`config.mk`:
```
export PLATFORM = ihp-sg13g2
export DESIGN_NAME = bcd_gate_cntr_ctrl
export DESIGN_NICKNAME = d
export VERILOG_FILES = /design/src/rtl/bcd_cntr_pkg.sv /design/src/rtl/bcd_digit.sv /design/src/rtl/bcd_gate_cntr_ctrl.sv
export SDC_FILE = /design/constraint.sdc
export NUM_CORES = 1
export LEC_CHECK = 0
export BUFFER_PORTS_ARGS = -buffer_cell sg13g2_buf_2
export CORE_UTILIZATION = 50
export CTS_BUF_LIST = sg13g2_buf_2 sg13g2_buf_4 sg13g2_buf_8
export CTS_CLUSTER_SIZE = 7
export DETAILED_ROUTE_END_ITERATION = 16
export HOLD_SLACK_MARGIN = 0.12
export PLACE_DENSITY = 0.74
export SETUP_SLACK_MARGIN = 0.05
export SYNTH_ARGS = -nofsm -noshare
export SYNTH_HDL_FRONTEND = slang
export SYNTH_SLANG_ARGS = --single-unit
```
`constraint.sdc`:
```
create_clock -name clk -period 1.85 [get_ports clk]
set_clock_uncertainty 0.15 [all_clocks]
set_input_delay 0.185 -clock clk [delete_from_list [all_inputs] [get_ports clk]]
set_output_delay 0.185 -clock clk [all_outputs]
set_load 0.03 [all_outputs]
```
`src/rtl/bcd_cntr_pkg.sv`:
```
// Shared definitions for the gated BCD event counter: FSM state encoding,
// BCD digit constants and the single-digit increment rule.
package bcd_cntr_pkg;

    // Measurement controller states
    typedef enum logic [1:0] {
        ST_IDLE  = 2'd0,
        ST_CLEAR = 2'd1,
        ST_GATE  = 2'd2,
        ST_HOLD  = 2'd3
    } state_t;

    // Width of one packed BCD digit
    localparam int BCD_W = 4;

    // Largest value a BCD digit can hold before it wraps
    localparam logic [BCD_W-1:0] BCD_MAX = 4'd9;

    // Value a digit takes after this clock when its increment enable is inc
    function automatic logic [BCD_W-1:0] bcd_next(input logic [BCD_W-1:0] q,
                                                  input logic             inc);
        logic [BCD_W-1:0] nxt;
        nxt = q;
        if (inc) begin
            if (q == BCD_MAX) begin
                nxt = '0;
            end else begin
                nxt = q + 4'd1;
            end
        end
        return nxt;
    endfunction

endpackage

```
`src/rtl/bcd_digit.sv`:
```
// One decade of the synchronous BCD counter. All digits share clk; the carry
// between decades is an enable (inc) computed by the parent, never a clock.
module bcd_digit
    import bcd_cntr_pkg::*;
(
    input  logic             clk,
    input  logic             rstn,
    input  logic             clr,
    input  logic             inc,
    output logic [BCD_W-1:0] q,
    output logic             is_nine
);

    // Digit register: synchronous clear wins over increment
    always_ff @(posedge clk or negedge rstn) begin
        if (!rstn) begin
            q <= '0;
        end else if (clr) begin
            q <= '0;
        end else begin
            q <= bcd_next(q, inc);
        end
    end

    assign is_nine = (q == BCD_MAX);

endmodule

```
`src/rtl/bcd_gate_cntr_ctrl.sv`:
```
// Gated BCD event counter. A start in IDLE clears the count, opens a gate of
// GATE_CYCLES clocks during which each synchronized rising edge of evt adds
// one to a DIGITS-wide BCD counter, then presents the result (and an
// overflow flag) with res_valid until res_ready accepts it.
//
// Result handshake: res_valid is high for every HOLD cycle; res_bcd/res_ovf
// are stable while res_valid=1 and res_ready=0; the result is consumed on the
// clock edge where res_valid and res_ready are both 1, and res_valid is low
// on the following cycle. abort drops a pending result without consuming it.
module bcd_gate_cntr_ctrl
    import bcd_cntr_pkg::*;
#(
    parameter int DIGITS      = 4,
    parameter int GATE_CYCLES = 1000
) (
    input  logic                    clk,
    input  logic                    rstn,
    input  logic                    start,
    input  logic                    abort,
    input  logic                    evt,
    output logic [BCD_W*DIGITS-1:0] res_bcd,
    output logic                    res_ovf,
    output logic                    res_valid,
    input  logic                    res_ready,
    output logic                    busy,
    output logic [1:0]              dbg_state
);

    localparam int CNT_W = BCD_W * DIGITS;
    localparam int GCW   = (GATE_CYCLES > 1) ? $clog2(GATE_CYCLES) : 1;
    localparam logic [GCW-1:0] GATE_LAST = GCW'(GATE_CYCLES - 1);

    state_t            state;
    logic              evt_s1;
    logic              evt_s2;
    logic              evt_s3;
    logic [1:0]        prime;
    logic              evt_rise;
    logic [GCW-1:0]    gate_cnt;
    logic              gate_last;
    logic              clr_cnt;
    logic              count_en;
    logic              ovf_flag;
    logic              ovf_next;
    logic              all_nine;
    logic [DIGITS-1:0] nine;
    logic [DIGITS-1:0] inc;
    logic [CNT_W-1:0]  cnt_q;
    logic [CNT_W-1:0]  cnt_next;

    assign dbg_state = state;

    // Two-flop synchronizer plus edge history. prime counts the first three
    // clocks after reset so that the reset value of the history flops can
    // never masquerade as a rising edge (an evt already high at release).
    always_ff @(posedge clk or negedge rstn) begin
        if (!rstn) begin
            evt_s1 <= 1'b0;
            evt_s2 <= 1'b0;
            evt_s3 <= 1'b0;
            prime  <= 2'd0;
        end else begin
            evt_s1 <= evt;
            evt_s2 <= evt_s1;
            evt_s3 <= evt_s2;
            if (prime != 2'd3) begin
                prime <= prime + 2'd1;
            end
        end
    end

    assign evt_rise  = evt_s2 & ~evt_s3 & (prime == 2'd3);
    assign clr_cnt   = (state == ST_CLEAR);
    assign count_en  = (state == ST_GATE) & evt_rise;
    assign gate_last = (state == ST_GATE) && (gate_cnt == GATE_LAST);
    assign all_nine  = &nine;
    assign ovf_next  = ovf_flag | (count_en & all_nine);

    // Carry chain: a digit advances when every lower digit is 9
    always_comb begin
        logic carry;
        carry = count_en;
        inc   = '0;
        for (int i = 0; i < DIGITS; i++) begin
            inc[i] = carry;
            carry  = carry & nine[i];
        end
    end

    // Decades of the counter, plus their next value for the result register
    for (genvar g = 0; g < DIGITS; g++) begin : g_digit
        bcd_digit u_digit (
            .clk     (clk),
            .rstn    (rstn),
            .clr     (clr_cnt),
            .inc     (inc[g]),
            .q       (cnt_q[g*BCD_W +: BCD_W]),
            .is_nine (nine[g])
        );
        assign cnt_next[g*BCD_W +: BCD_W] = bcd_next(cnt_q[g*BCD_W +: BCD_W], inc[g]);
    end

    // Gate timer: zeroed in CLEAR, advances once per GATE cycle
    always_ff @(posedge clk or negedge rstn) begin
        if (!rstn) begin
            gate_cnt <= '0;
        end else if (clr_cnt) begin
            gate_cnt <= '0;
        end else if (state == ST_GATE) begin
            gate_cnt <= gate_cnt + GCW'(1);
        end
    end

    // Sticky overflow: set when a full counter rolls over, cleared in CLEAR
    always_ff @(posedge clk or negedge rstn) begin
        if (!rstn) begin
            ovf_flag <= 1'b0;
        end else if (clr_cnt) begin
            ovf_flag <= 1'b0;
        end else if (count_en && all_nine) begin
            ovf_flag <= 1'b1;
        end
    end

    // Measurement FSM with registered busy/result outputs. The result is
    // captured from the next-count value so an edge in the last GATE cycle
    // is included.
    always_ff @(posedge clk or negedge rstn) begin
        if (!rstn) begin
            state     <= ST_IDLE;
            busy      <= 1'b0;
            res_valid <= 1'b0;
            res_bcd   <= '0;
            res_ovf   <= 1'b0;
        end else begin
            case (state)
                ST_IDLE: begin
                    if (start && !abort) begin
                        state <= ST_CLEAR;
                        busy  <= 1'b1;
                    end
                end
                ST_CLEAR: begin
                    if (abort) begin
                        state <= ST_IDLE;
                        busy  <= 1'b0;
                    end else begin
                        state <= ST_GATE;
                    end
                end
                ST_GATE: begin
                    if (abort) begin
                        state <= ST_IDLE;
                        busy  <= 1'b0;
                    end else if (gate_last) begin
                        state     <= ST_HOLD;
                        res_valid <= 1'b1;
                        res_bcd   <= cnt_next;
                        res_ovf   <= ovf_next;
                    end
                end
                ST_HOLD: begin
                    if (abort || res_ready) begin
                        state     <= ST_IDLE;
                        busy      <= 1'b0;
                        res_valid <= 1'b0;
                    end
                end
                default: begin
                    state     <= ST_IDLE;
                    busy      <= 1'b0;
                    res_valid <= 1'b0;
                end
            endcase
        end
    end

endmodule

```
==> flow_metrics.env, run 1 <==
export IMPL_clock_latency_ns=0.24
export IMPL_dp_hpwl_mm=5.501
export IMPL_required_ns=1.51
export IMPL_p_seq_frac=0.732
export IMPL_ys_flop_type="dfrbpq_1"
export IMPL_worstPathMaxFanout=8
export IMPL_seq_area_frac_synth=0.5502
export IMPL_synth_area_top_cells="dfrbpq_1 (55%), nor2_1 (4.8%), o21ai_1 (4.6%), mux2_1 (4.2%), nand2_1 (4.2%)"
export IMPL_power_density_mw_per_mm2=412.9
export IMPL_min_path_type="flop to flop"
export IMPL_drc_errors=0
export IMPL_slew_headroom=0.8805
export IMPL_detail_route_antenna_nets=0
export IMPL_dp_cells=309
export IMPL_power_switching_uw=359.1
export IMPL_wl_metal2_mm=3.947
export IMPL_finalSetupViolCount=0
export IMPL_gp_congestion=0.4550
export IMPL_crit_slowest_cell="dfrbpq_1"
export IMPL_via_per_inst=6.061
export IMPL_vias=1994
export IMPL_tns_ns=0
export IMPL_grt_pass1_wl_mm=12.16
export IMPL_grt_max_degree=9
export IMPL_cts_made_buffers=9
export IMPL_seq_area_mm2=0.002596
export IMPL_ff2ff_path_depth=6
export IMPL_drv_fanout=0
export IMPL_r2r_start="gate_cnt[5]"
export IMPL_wl_per_cell_um=22.30
export IMPL_rsz0062_at_grt="no"
export IMPL_overflow=0
export IMPL_yosysMostFrequentCell="dfrbpq_1"
export IMPL_grt_pass1_vias=2029
export IMPL_hold_viol_final=0
export IMPL_ctsHtreeMaxLevel=3
export IMPL_ff2ff_setup_slack_ns=0.38
export IMPL_drive_gt1_frac=0.1337
export IMPL_nWellTaps=0
export IMPL_p_leak_uw=0.2642
export IMPL_path_cells="buf_1 > buf_1 > buf_1 > buf_2"
export IMPL_swShare=0.1647
export IMPL_placed_area_mm2=0.005000
export IMPL_coreArea_mm2=0.009117
export IMPL_die_w_um=132.2
export IMPL_fin_cells=329
export IMPL_synth_cell_type_count=35
export IMPL_cts_resized=0
export IMPL_ys_warnings_count=1
export IMPL_synth_nets=274
export IMPL_timing_rr_end="dbg_state[0]"
export IMPL_worst_setup_path_type="flop to output port"
export IMPL_synth_top_area_frac=0.5502
export IMPL_die_h_um=132.2
export IMPL_n_antenna_cell=0
export IMPL_max_freq_ghz=0.6772
export IMPL_num_rows=25
export IMPL_cts_sinks=53
export IMPL_critical_path_max_stage_delay_ns=0.22
export IMPL_p_int_uw=1820
export IMPL_finalCriticalPeriod_ns=1.477
export IMPL_cts_tree="done"
export IMPL_yosysTopAreaCell="dfrbpq_1"
export IMPL_clockBufferDepth=2
export IMPL_initial_core_util=0.5176
export IMPL_pin_count=27
export IMPL_holdPathEnd="res_bcd[6]"
export IMPL_fin_crit_sh=0.7981
export IMPL_antenna_found_initial=0
export IMPL_power_frac_comb=0.073
export IMPL_final_max_slew_viol_count=0
export IMPL_wirelength_mm=7.336
export IMPL_holdWs_ns=0.1356
export IMPL_critical_path_arrival_ns=1.14
export IMPL_area_growth_pct=11.84
export IMPL_syn_avg_cell_area_um2=17.61
export IMPL_tightest_slew_ns=0.2997
export IMPL_clkPwrFrac=0.195
export IMPL_worstSetupEndpointType="output port"
export IMPL_syn_area_mm2=0.004719
export IMPL_fillers=488
export IMPL_dr_pass1_iters=4
export IMPL_whs_path_depth=2
export IMPL_drv_cap=0
export IMPL_hp_start="res_bcd[6]"
export IMPL_vdd_drop_max_uv=4297
export IMPL_cts_clk_slew_worst_paths_ns=0.05
export IMPL_ys_ff_latch=53
export IMPL_fin_area_mm2=0.005278
export IMPL_die_area_mm2=0.01746
export IMPL_status="finished, final reports clean"
export IMPL_nNetsFinal=334
export IMPL_wl_metal3_mm=3.192
export IMPL_netlist_top_cells_count="dfrbpq_1 (53), nor2_1 (31), nand2_1 (27), o21ai_1 (24), nand3_1 (15)"
export IMPL_postSynthCellCount=268
export IMPL_cts_root_buf="buf_4"
export IMPL_drt_iter0_markers=113
export IMPL_metal4_length_um=195
export IMPL_multi_input_area_mm2=0.001903
export IMPL_start_kind="flop"
export IMPL_track_usage=0.06216
export IMPL_power_uw=2180
export IMPL_critPathMostFrequentCell="buf_1"
export IMPL_portBuffers=26
-- worst max-delay path by stage --
| stage | startpoint | endpoint | cells after the start |
|---|---|---|---|
| 3_5_place_dp | gate_cnt[6] | res_bcd[4] | 6 |
| 5_1_grt | dbg_state[1] | dbg_state[1] | 4 |
| 6_report | dbg_state[1] | dbg_state[1] | 4 |
| 3_3_place_gp | gate_cnt[6] | res_bcd[2] | 6 |
| 2_1_floorplan | gate_cnt[1] | res_bcd[7] | 7 |
| 4_1_cts | dbg_state[1] | dbg_state[1] | 4 |
-- metrics by stage --
step | util | worst slack [ns]
final | 0.5789 | 0.3734
after global routing | 0.5789 | 0.2431
after CTS | 0.5789 | 0.3642
after detailed placement | 0.5485 | 0.4195
after global placement | 0.5485 | 0.4521
after floorplan | - | 0.4902
-- critical path, delay by kind of cell (launching register included) --
family	cells	cell delay (ns)
buffers and inverters	4	0.68
DFF	1	0.22
-- logic make-up (layout without fill, tap and decap cells) --
logic type	after synthesis	in the layout	synth area share
compound gates	43	43	0.08609
xor+xnor	11	11	0.03383
buf+inv	25	86	0.04652
flops	53	53	0.5502
mux	12	12	0.04652
simple gates	124	124	0.2368
-- cell usage in the layout, fill, tap and decap left out, types with 3 or more instances in the layout --
master / n
dfrbpq_1: 53
nor2_1: 31
nand2_1: 27
buf_2: 26
buf_1: 26
o21ai_1: 24
inv_1: 17
nand3_1: 15
a21oi_1: 13
nand2b_1: 11
nor2b_1: 11
mux2_1: 11
buf_4: 9
dlygate4sd3_1: 8
xor2_1: 7
nor3_1: 5
nand4_1: 5
xnor2_1: 4
a22oi_1: 4
and4_1: 3
-- power groups by stage --
stage | Combinational [uW] | Sequential [uW] | Clock [uW]
6_report | 159 | 1600 | 424
5_1_grt | 177 | 1600 | 483
4_1_cts | 161 | 1600 | 442
3_5_place_dp | 148 | 1620 | 0
3_3_place_gp | 145 | 1610 | 0
2_1_floorplan | 73.4 | 1630 | 0
-- cell type report --
type | instances | share of cell area
flip-flops and latches | 53 | 0.4919
clock inverters | 3 | 0.003094
repair buffers | 60 | 0.1052
clock buffers | 9 | 0.02475
multi-input cells | 190 | 0.3606
inverters | 14 | 0.01444
-- sequential cells by signal, summed over array words and instances, names as in the netlist --
register / count
busy: 1
res_bcd: 16
evt_s1: 1
dbg_state: 2
gate_cnt: 10
evt_s3: 1
evt_s2: 1
prime: 2
ovf_flag: 1
res_ovf: 1
g_digit.u_digit.q: 16
res_valid: 1
-- timing repair --
action                                 CTS  global route
setup buffers                            0             0
endpoints found under the hold margin    9             0
hold buffers                             8             0
-- routing by layer --
layer | GRT usage | part of all wire
Metal5 | 0 | 0
Metal4 | 0.001350 | 0.027
Metal3 | 0.09398 | 0.44
Metal2 | 0.1620 | 0.54
Note: power is estimated with default switching activity, not from simulation.
==> run 2: changes to the inputs <==
--- a/config.mk
+++ b/config.mk
@@ -5,13 +5,14 @@
 export SDC_FILE = /design/constraint.sdc
 export NUM_CORES = 1
 export LEC_CHECK = 0
+export ABC_AREA = 1
 export BUFFER_PORTS_ARGS = -buffer_cell sg13g2_buf_2
 export CORE_UTILIZATION = 50
 export CTS_BUF_LIST = sg13g2_buf_2 sg13g2_buf_4 sg13g2_buf_8
 export CTS_CLUSTER_SIZE = 7
 export DETAILED_ROUTE_END_ITERATION = 16
 export HOLD_SLACK_MARGIN = 0.12
-export PLACE_DENSITY = 0.74
+export PLACE_DENSITY = 0.75
 export SETUP_SLACK_MARGIN = 0.05
 export SYNTH_ARGS = -nofsm -noshare
 export SYNTH_HDL_FRONTEND = slang
==> constraint.sdc (replaced) <==
create_clock -name clk -period 1.5 [get_ports clk]
set_clock_uncertainty 0.15 [all_clocks]
set_input_delay 0.15 -clock clk [delete_from_list [all_inputs] [get_ports clk]]
set_output_delay 0.15 -clock clk [all_outputs]
set_load 0.03 [all_outputs]
==> flow_metrics.env, run 2 <==
export IMPL_status="finished with violations"
export IMPL_failed_checks="setup timing"
export IMPL_syn_avg_cell_area_um2=17.22
export IMPL_rsz0062_at_grt="yes"
export IMPL_layout_common_cells="dfrbpq_1 (51), buf_2 (39), nor2_1 (38)"
export IMPL_worstPathMaxFanout=4
export IMPL_yosysMostFrequentCell="dfrbpq_1"
export IMPL_drv_cap=0
export IMPL_min_path_type="flop to flop"
export IMPL_gp_congestion=0.5050
export IMPL_via_per_inst=5.547
export IMPL_clkPwrFrac=0.190
export IMPL_vdd_drop_max_uv=6429
export IMPL_ctsHtreeMaxLevel=3
export IMPL_synth_area_top_cells="dfrbpq_1 (61%), nor2_1 (6.7%), nand2_1 (5.7%), a21oi_1 (4.9%), inv_1 (3.5%)"
export IMPL_ys_flop_type="dfrbpq_1"
export IMPL_ys_ff_latch=53
export IMPL_p_leak_uw=0.2045
export IMPL_antenna_found_initial=0
export IMPL_power_density_mw_per_mm2=596.1
export IMPL_initial_core_util=0.5315
export IMPL_syn_area_mm2=0.004237
export IMPL_detail_route_antenna_nets=0
export IMPL_track_usage=0.05983
export IMPL_r2r_start="dbg_state[0]"
export IMPL_wl_metal2_mm=3.741
export IMPL_yosysTopAreaCell="dfrbpq_1"
export IMPL_dp_hpwl_mm=4.937
export IMPL_reg_top3="g_digit.u_digit.q (16), res_bcd (16), gate_cnt (10)"
export IMPL_n_antenna_cell=0
export IMPL_finalSetupViolCount=6
export IMPL_nWellTaps=0
export IMPL_swShare=0.2007
export IMPL_fin_cells=327
export IMPL_die_h_um=127.1
export IMPL_cts_tree="done"
export IMPL_grt_max_degree=9
export IMPL_vias=1814
export IMPL_ff2ff_setup_slack_ns=-0.03
export IMPL_p_int_uw=2437
export IMPL_drv_fanout=0
export IMPL_final_max_slew_viol_count=0
export IMPL_area_growth_pct=20.73
export IMPL_synth_nets=252
export IMPL_dp_cells=292
export IMPL_power_uw=3049
export IMPL_synth_top_area_frac=0.6129
export IMPL_ys_warnings_count=1
export IMPL_cts_sinks=53
export IMPL_finalCriticalPeriod_ns=1.533
export IMPL_coreArea_mm2=0.007971
export IMPL_die_w_um=127.1
export IMPL_cp_endpoint="res_bcd[11]"
export IMPL_netlist_top_cells_count="dfrbpq_1 (53), nor2_1 (39), nand2_1 (33), inv_1 (27), a21oi_1 (23)"
export IMPL_clock_latency_ns=0.23
export IMPL_worstSetupEndpointType="flop"
export IMPL_grt_pass1_wl_mm=10.82
export IMPL_hold_viol_final=0
export IMPL_synth_compound_area_frac=0.07108
export IMPL_max_freq_ghz=0.6523
export IMPL_drt_iter0_markers=61
export IMPL_required_ns=1.46
export IMPL_dr_pass1_iters=4
export IMPL_clockBufferDepth=2
export IMPL_die_area_mm2=0.01614
export IMPL_wl_per_cell_um=20.65
export IMPL_fin_crit_sh=1.022
export IMPL_worst_setup_path_type="flop to flop"
export IMPL_slew_headroom=0.9118
export IMPL_tightest_slew_ns=0.2211
export IMPL_holdWs_ns=0.1457
export IMPL_muxShareOfSynthArea=0.01713
export IMPL_critical_path_arrival_ns=1.50
export IMPL_portBuffers=26
export IMPL_start_kind="flop"
export IMPL_synth_comb_area_leader="simple AND/OR/NAND/NOR gates"
export IMPL_nNetsFinal=328
export IMPL_power_frac_comb=0.138
export IMPL_fillers=403
export IMPL_wirelength_mm=6.754
export IMPL_synth_cell_type_count=25
export IMPL_postSynthCellCount=246
export IMPL_overflow=0
export IMPL_grt_pass1_vias=1813
export IMPL_cp_startpoint="dbg_state[0]"
export IMPL_seq_area_frac_synth=0.6129
export IMPL_cts_made_buffers=9
export IMPL_power_switching_uw=611.9
export IMPL_cts_clk_slew_worst_paths_ns=0.05
export IMPL_layout_commonest_cell="dfrbpq_1"
export IMPL_num_rows=23
export IMPL_cts_root_buf="buf_4"
export IMPL_tns_ns=-0.09555
export IMPL_whs_path_depth=2
export IMPL_drive_gt1_frac=0.2141
export IMPL_timing_rr_end="res_bcd[11]"
export IMPL_drc_errors=0
export IMPL_wl_metal3_mm=2.840
export IMPL_yosys_area_share_simple=0.2291
export IMPL_pin_count=27
export IMPL_metal4_length_um=172
export IMPL_synth_xor_area_frac=0.02398
export IMPL_p_seq_frac=0.672
export IMPL_finalWorstSetupSlack_ns=-0.03312
export IMPL_ff2ff_path_depth=12
## run 2: cell types whose count changed in the layout (fill, tap and decap cells not counted), sizes merged, moves of 4 or more
| cell | change |
|---|---|
| a21oi | +9 |
| buf | +13 |
| inv | +14 |
| mux2 | -8 |
| nand2 | +8 |
| nand2b | -8 |
| nand4 | -4 |
| nor2 | +9 |
| nor2b | -8 |
| nor3 | +4 |
| o21ai | -19 |
| xor2 | -6 |
## run 2: cells by family after synthesis
family / count (synthesis)
AOI/OAI and AO/OA: 32
xor gates and xnor gates: 7
buffers and inverters: 33
DFF: 53
muxes: 4
and+or+nand+nor: 117
## run 2: power by group through the flow
stage               clock [uW]  combinational [uW]  sequential [uW]
floorplan                    0                 171             2140
global placement             0                 381             2070
detailed placement           0                 388             2080
global route               651                 471             2050
CTS                        597                 420             2050
finish                     579                 422             2050
## run 2: how the worst min path moves through the flow
stage                        endpoint   startpoint
after floorplan                evt_s1          evt
after global placement         evt_s2       evt_s1
after detailed placement       evt_s2       evt_s1
after CTS                 gate_cnt[2]  gate_cnt[2]
after global routing      gate_cnt[2]  gate_cnt[2]
final                     gate_cnt[2]  gate_cnt[2]
## run 2: timing repair
item / in CTS / in global routing
hold buffers: 9 / 0
setup endpoints to repair: 17 / 27
hold endpoints to repair: 8 / 0
pin swaps: 3 / 8
gates resized for setup: 0 / 19
setup buffers: 5 / 5
## run 2: final cells by class
type / count / area (um2) / share of cell area
Clock buffer: 13 / 166.9 / 0.03264
Clock inverter: 3 / 16.33 / 0.003193
Inverter: 28 / 159.7 / 0.03122
Multi-Input combinational cell: 160 / 1495 / 0.2923
Sequential cell: 53 / 2600 / 0.5083
Timing Repair Buffer: 70 / 676.8 / 0.1323
## run 2: through the flow
stage	util	worst slack [ns]	area (um2)
6_report	0.6417	-0.03312	5115
5_1_grt	0.6417	-0.1165	5115
4_1_cts	0.6276	0.02890	5002
3_5_place_dp	0.5807	-0.08069	4629
3_3_place_gp	0.5807	-0.002243	4629
2_1_floorplan	-	-0.1786	4240
## run 2: critical path, stage by stage, from the launching register on
cell	delay, ns
dfrbpq_2	0.20
inv_4	0.03
nand2_2	0.05
nor2_2	0.07
nand3_1	0.12
nor3_2	0.13
nand3_1	0.11
buf_4	0.11
nor2_1	0.09
nand2_1	0.09
xnor2_1	0.10
nand2b_1	0.09
a21oi_1	0.07
## run 2: metal layers
metal | up-vias | global-route usage | share of wire
Metal1 | 993 | - | -
Metal2 | 795 | 0.1549 | 0.55
Metal3 | 26 | 0.09191 | 0.42
Metal4 | 0 | 0 | 0.025
Metal5 | - | 0 | 0
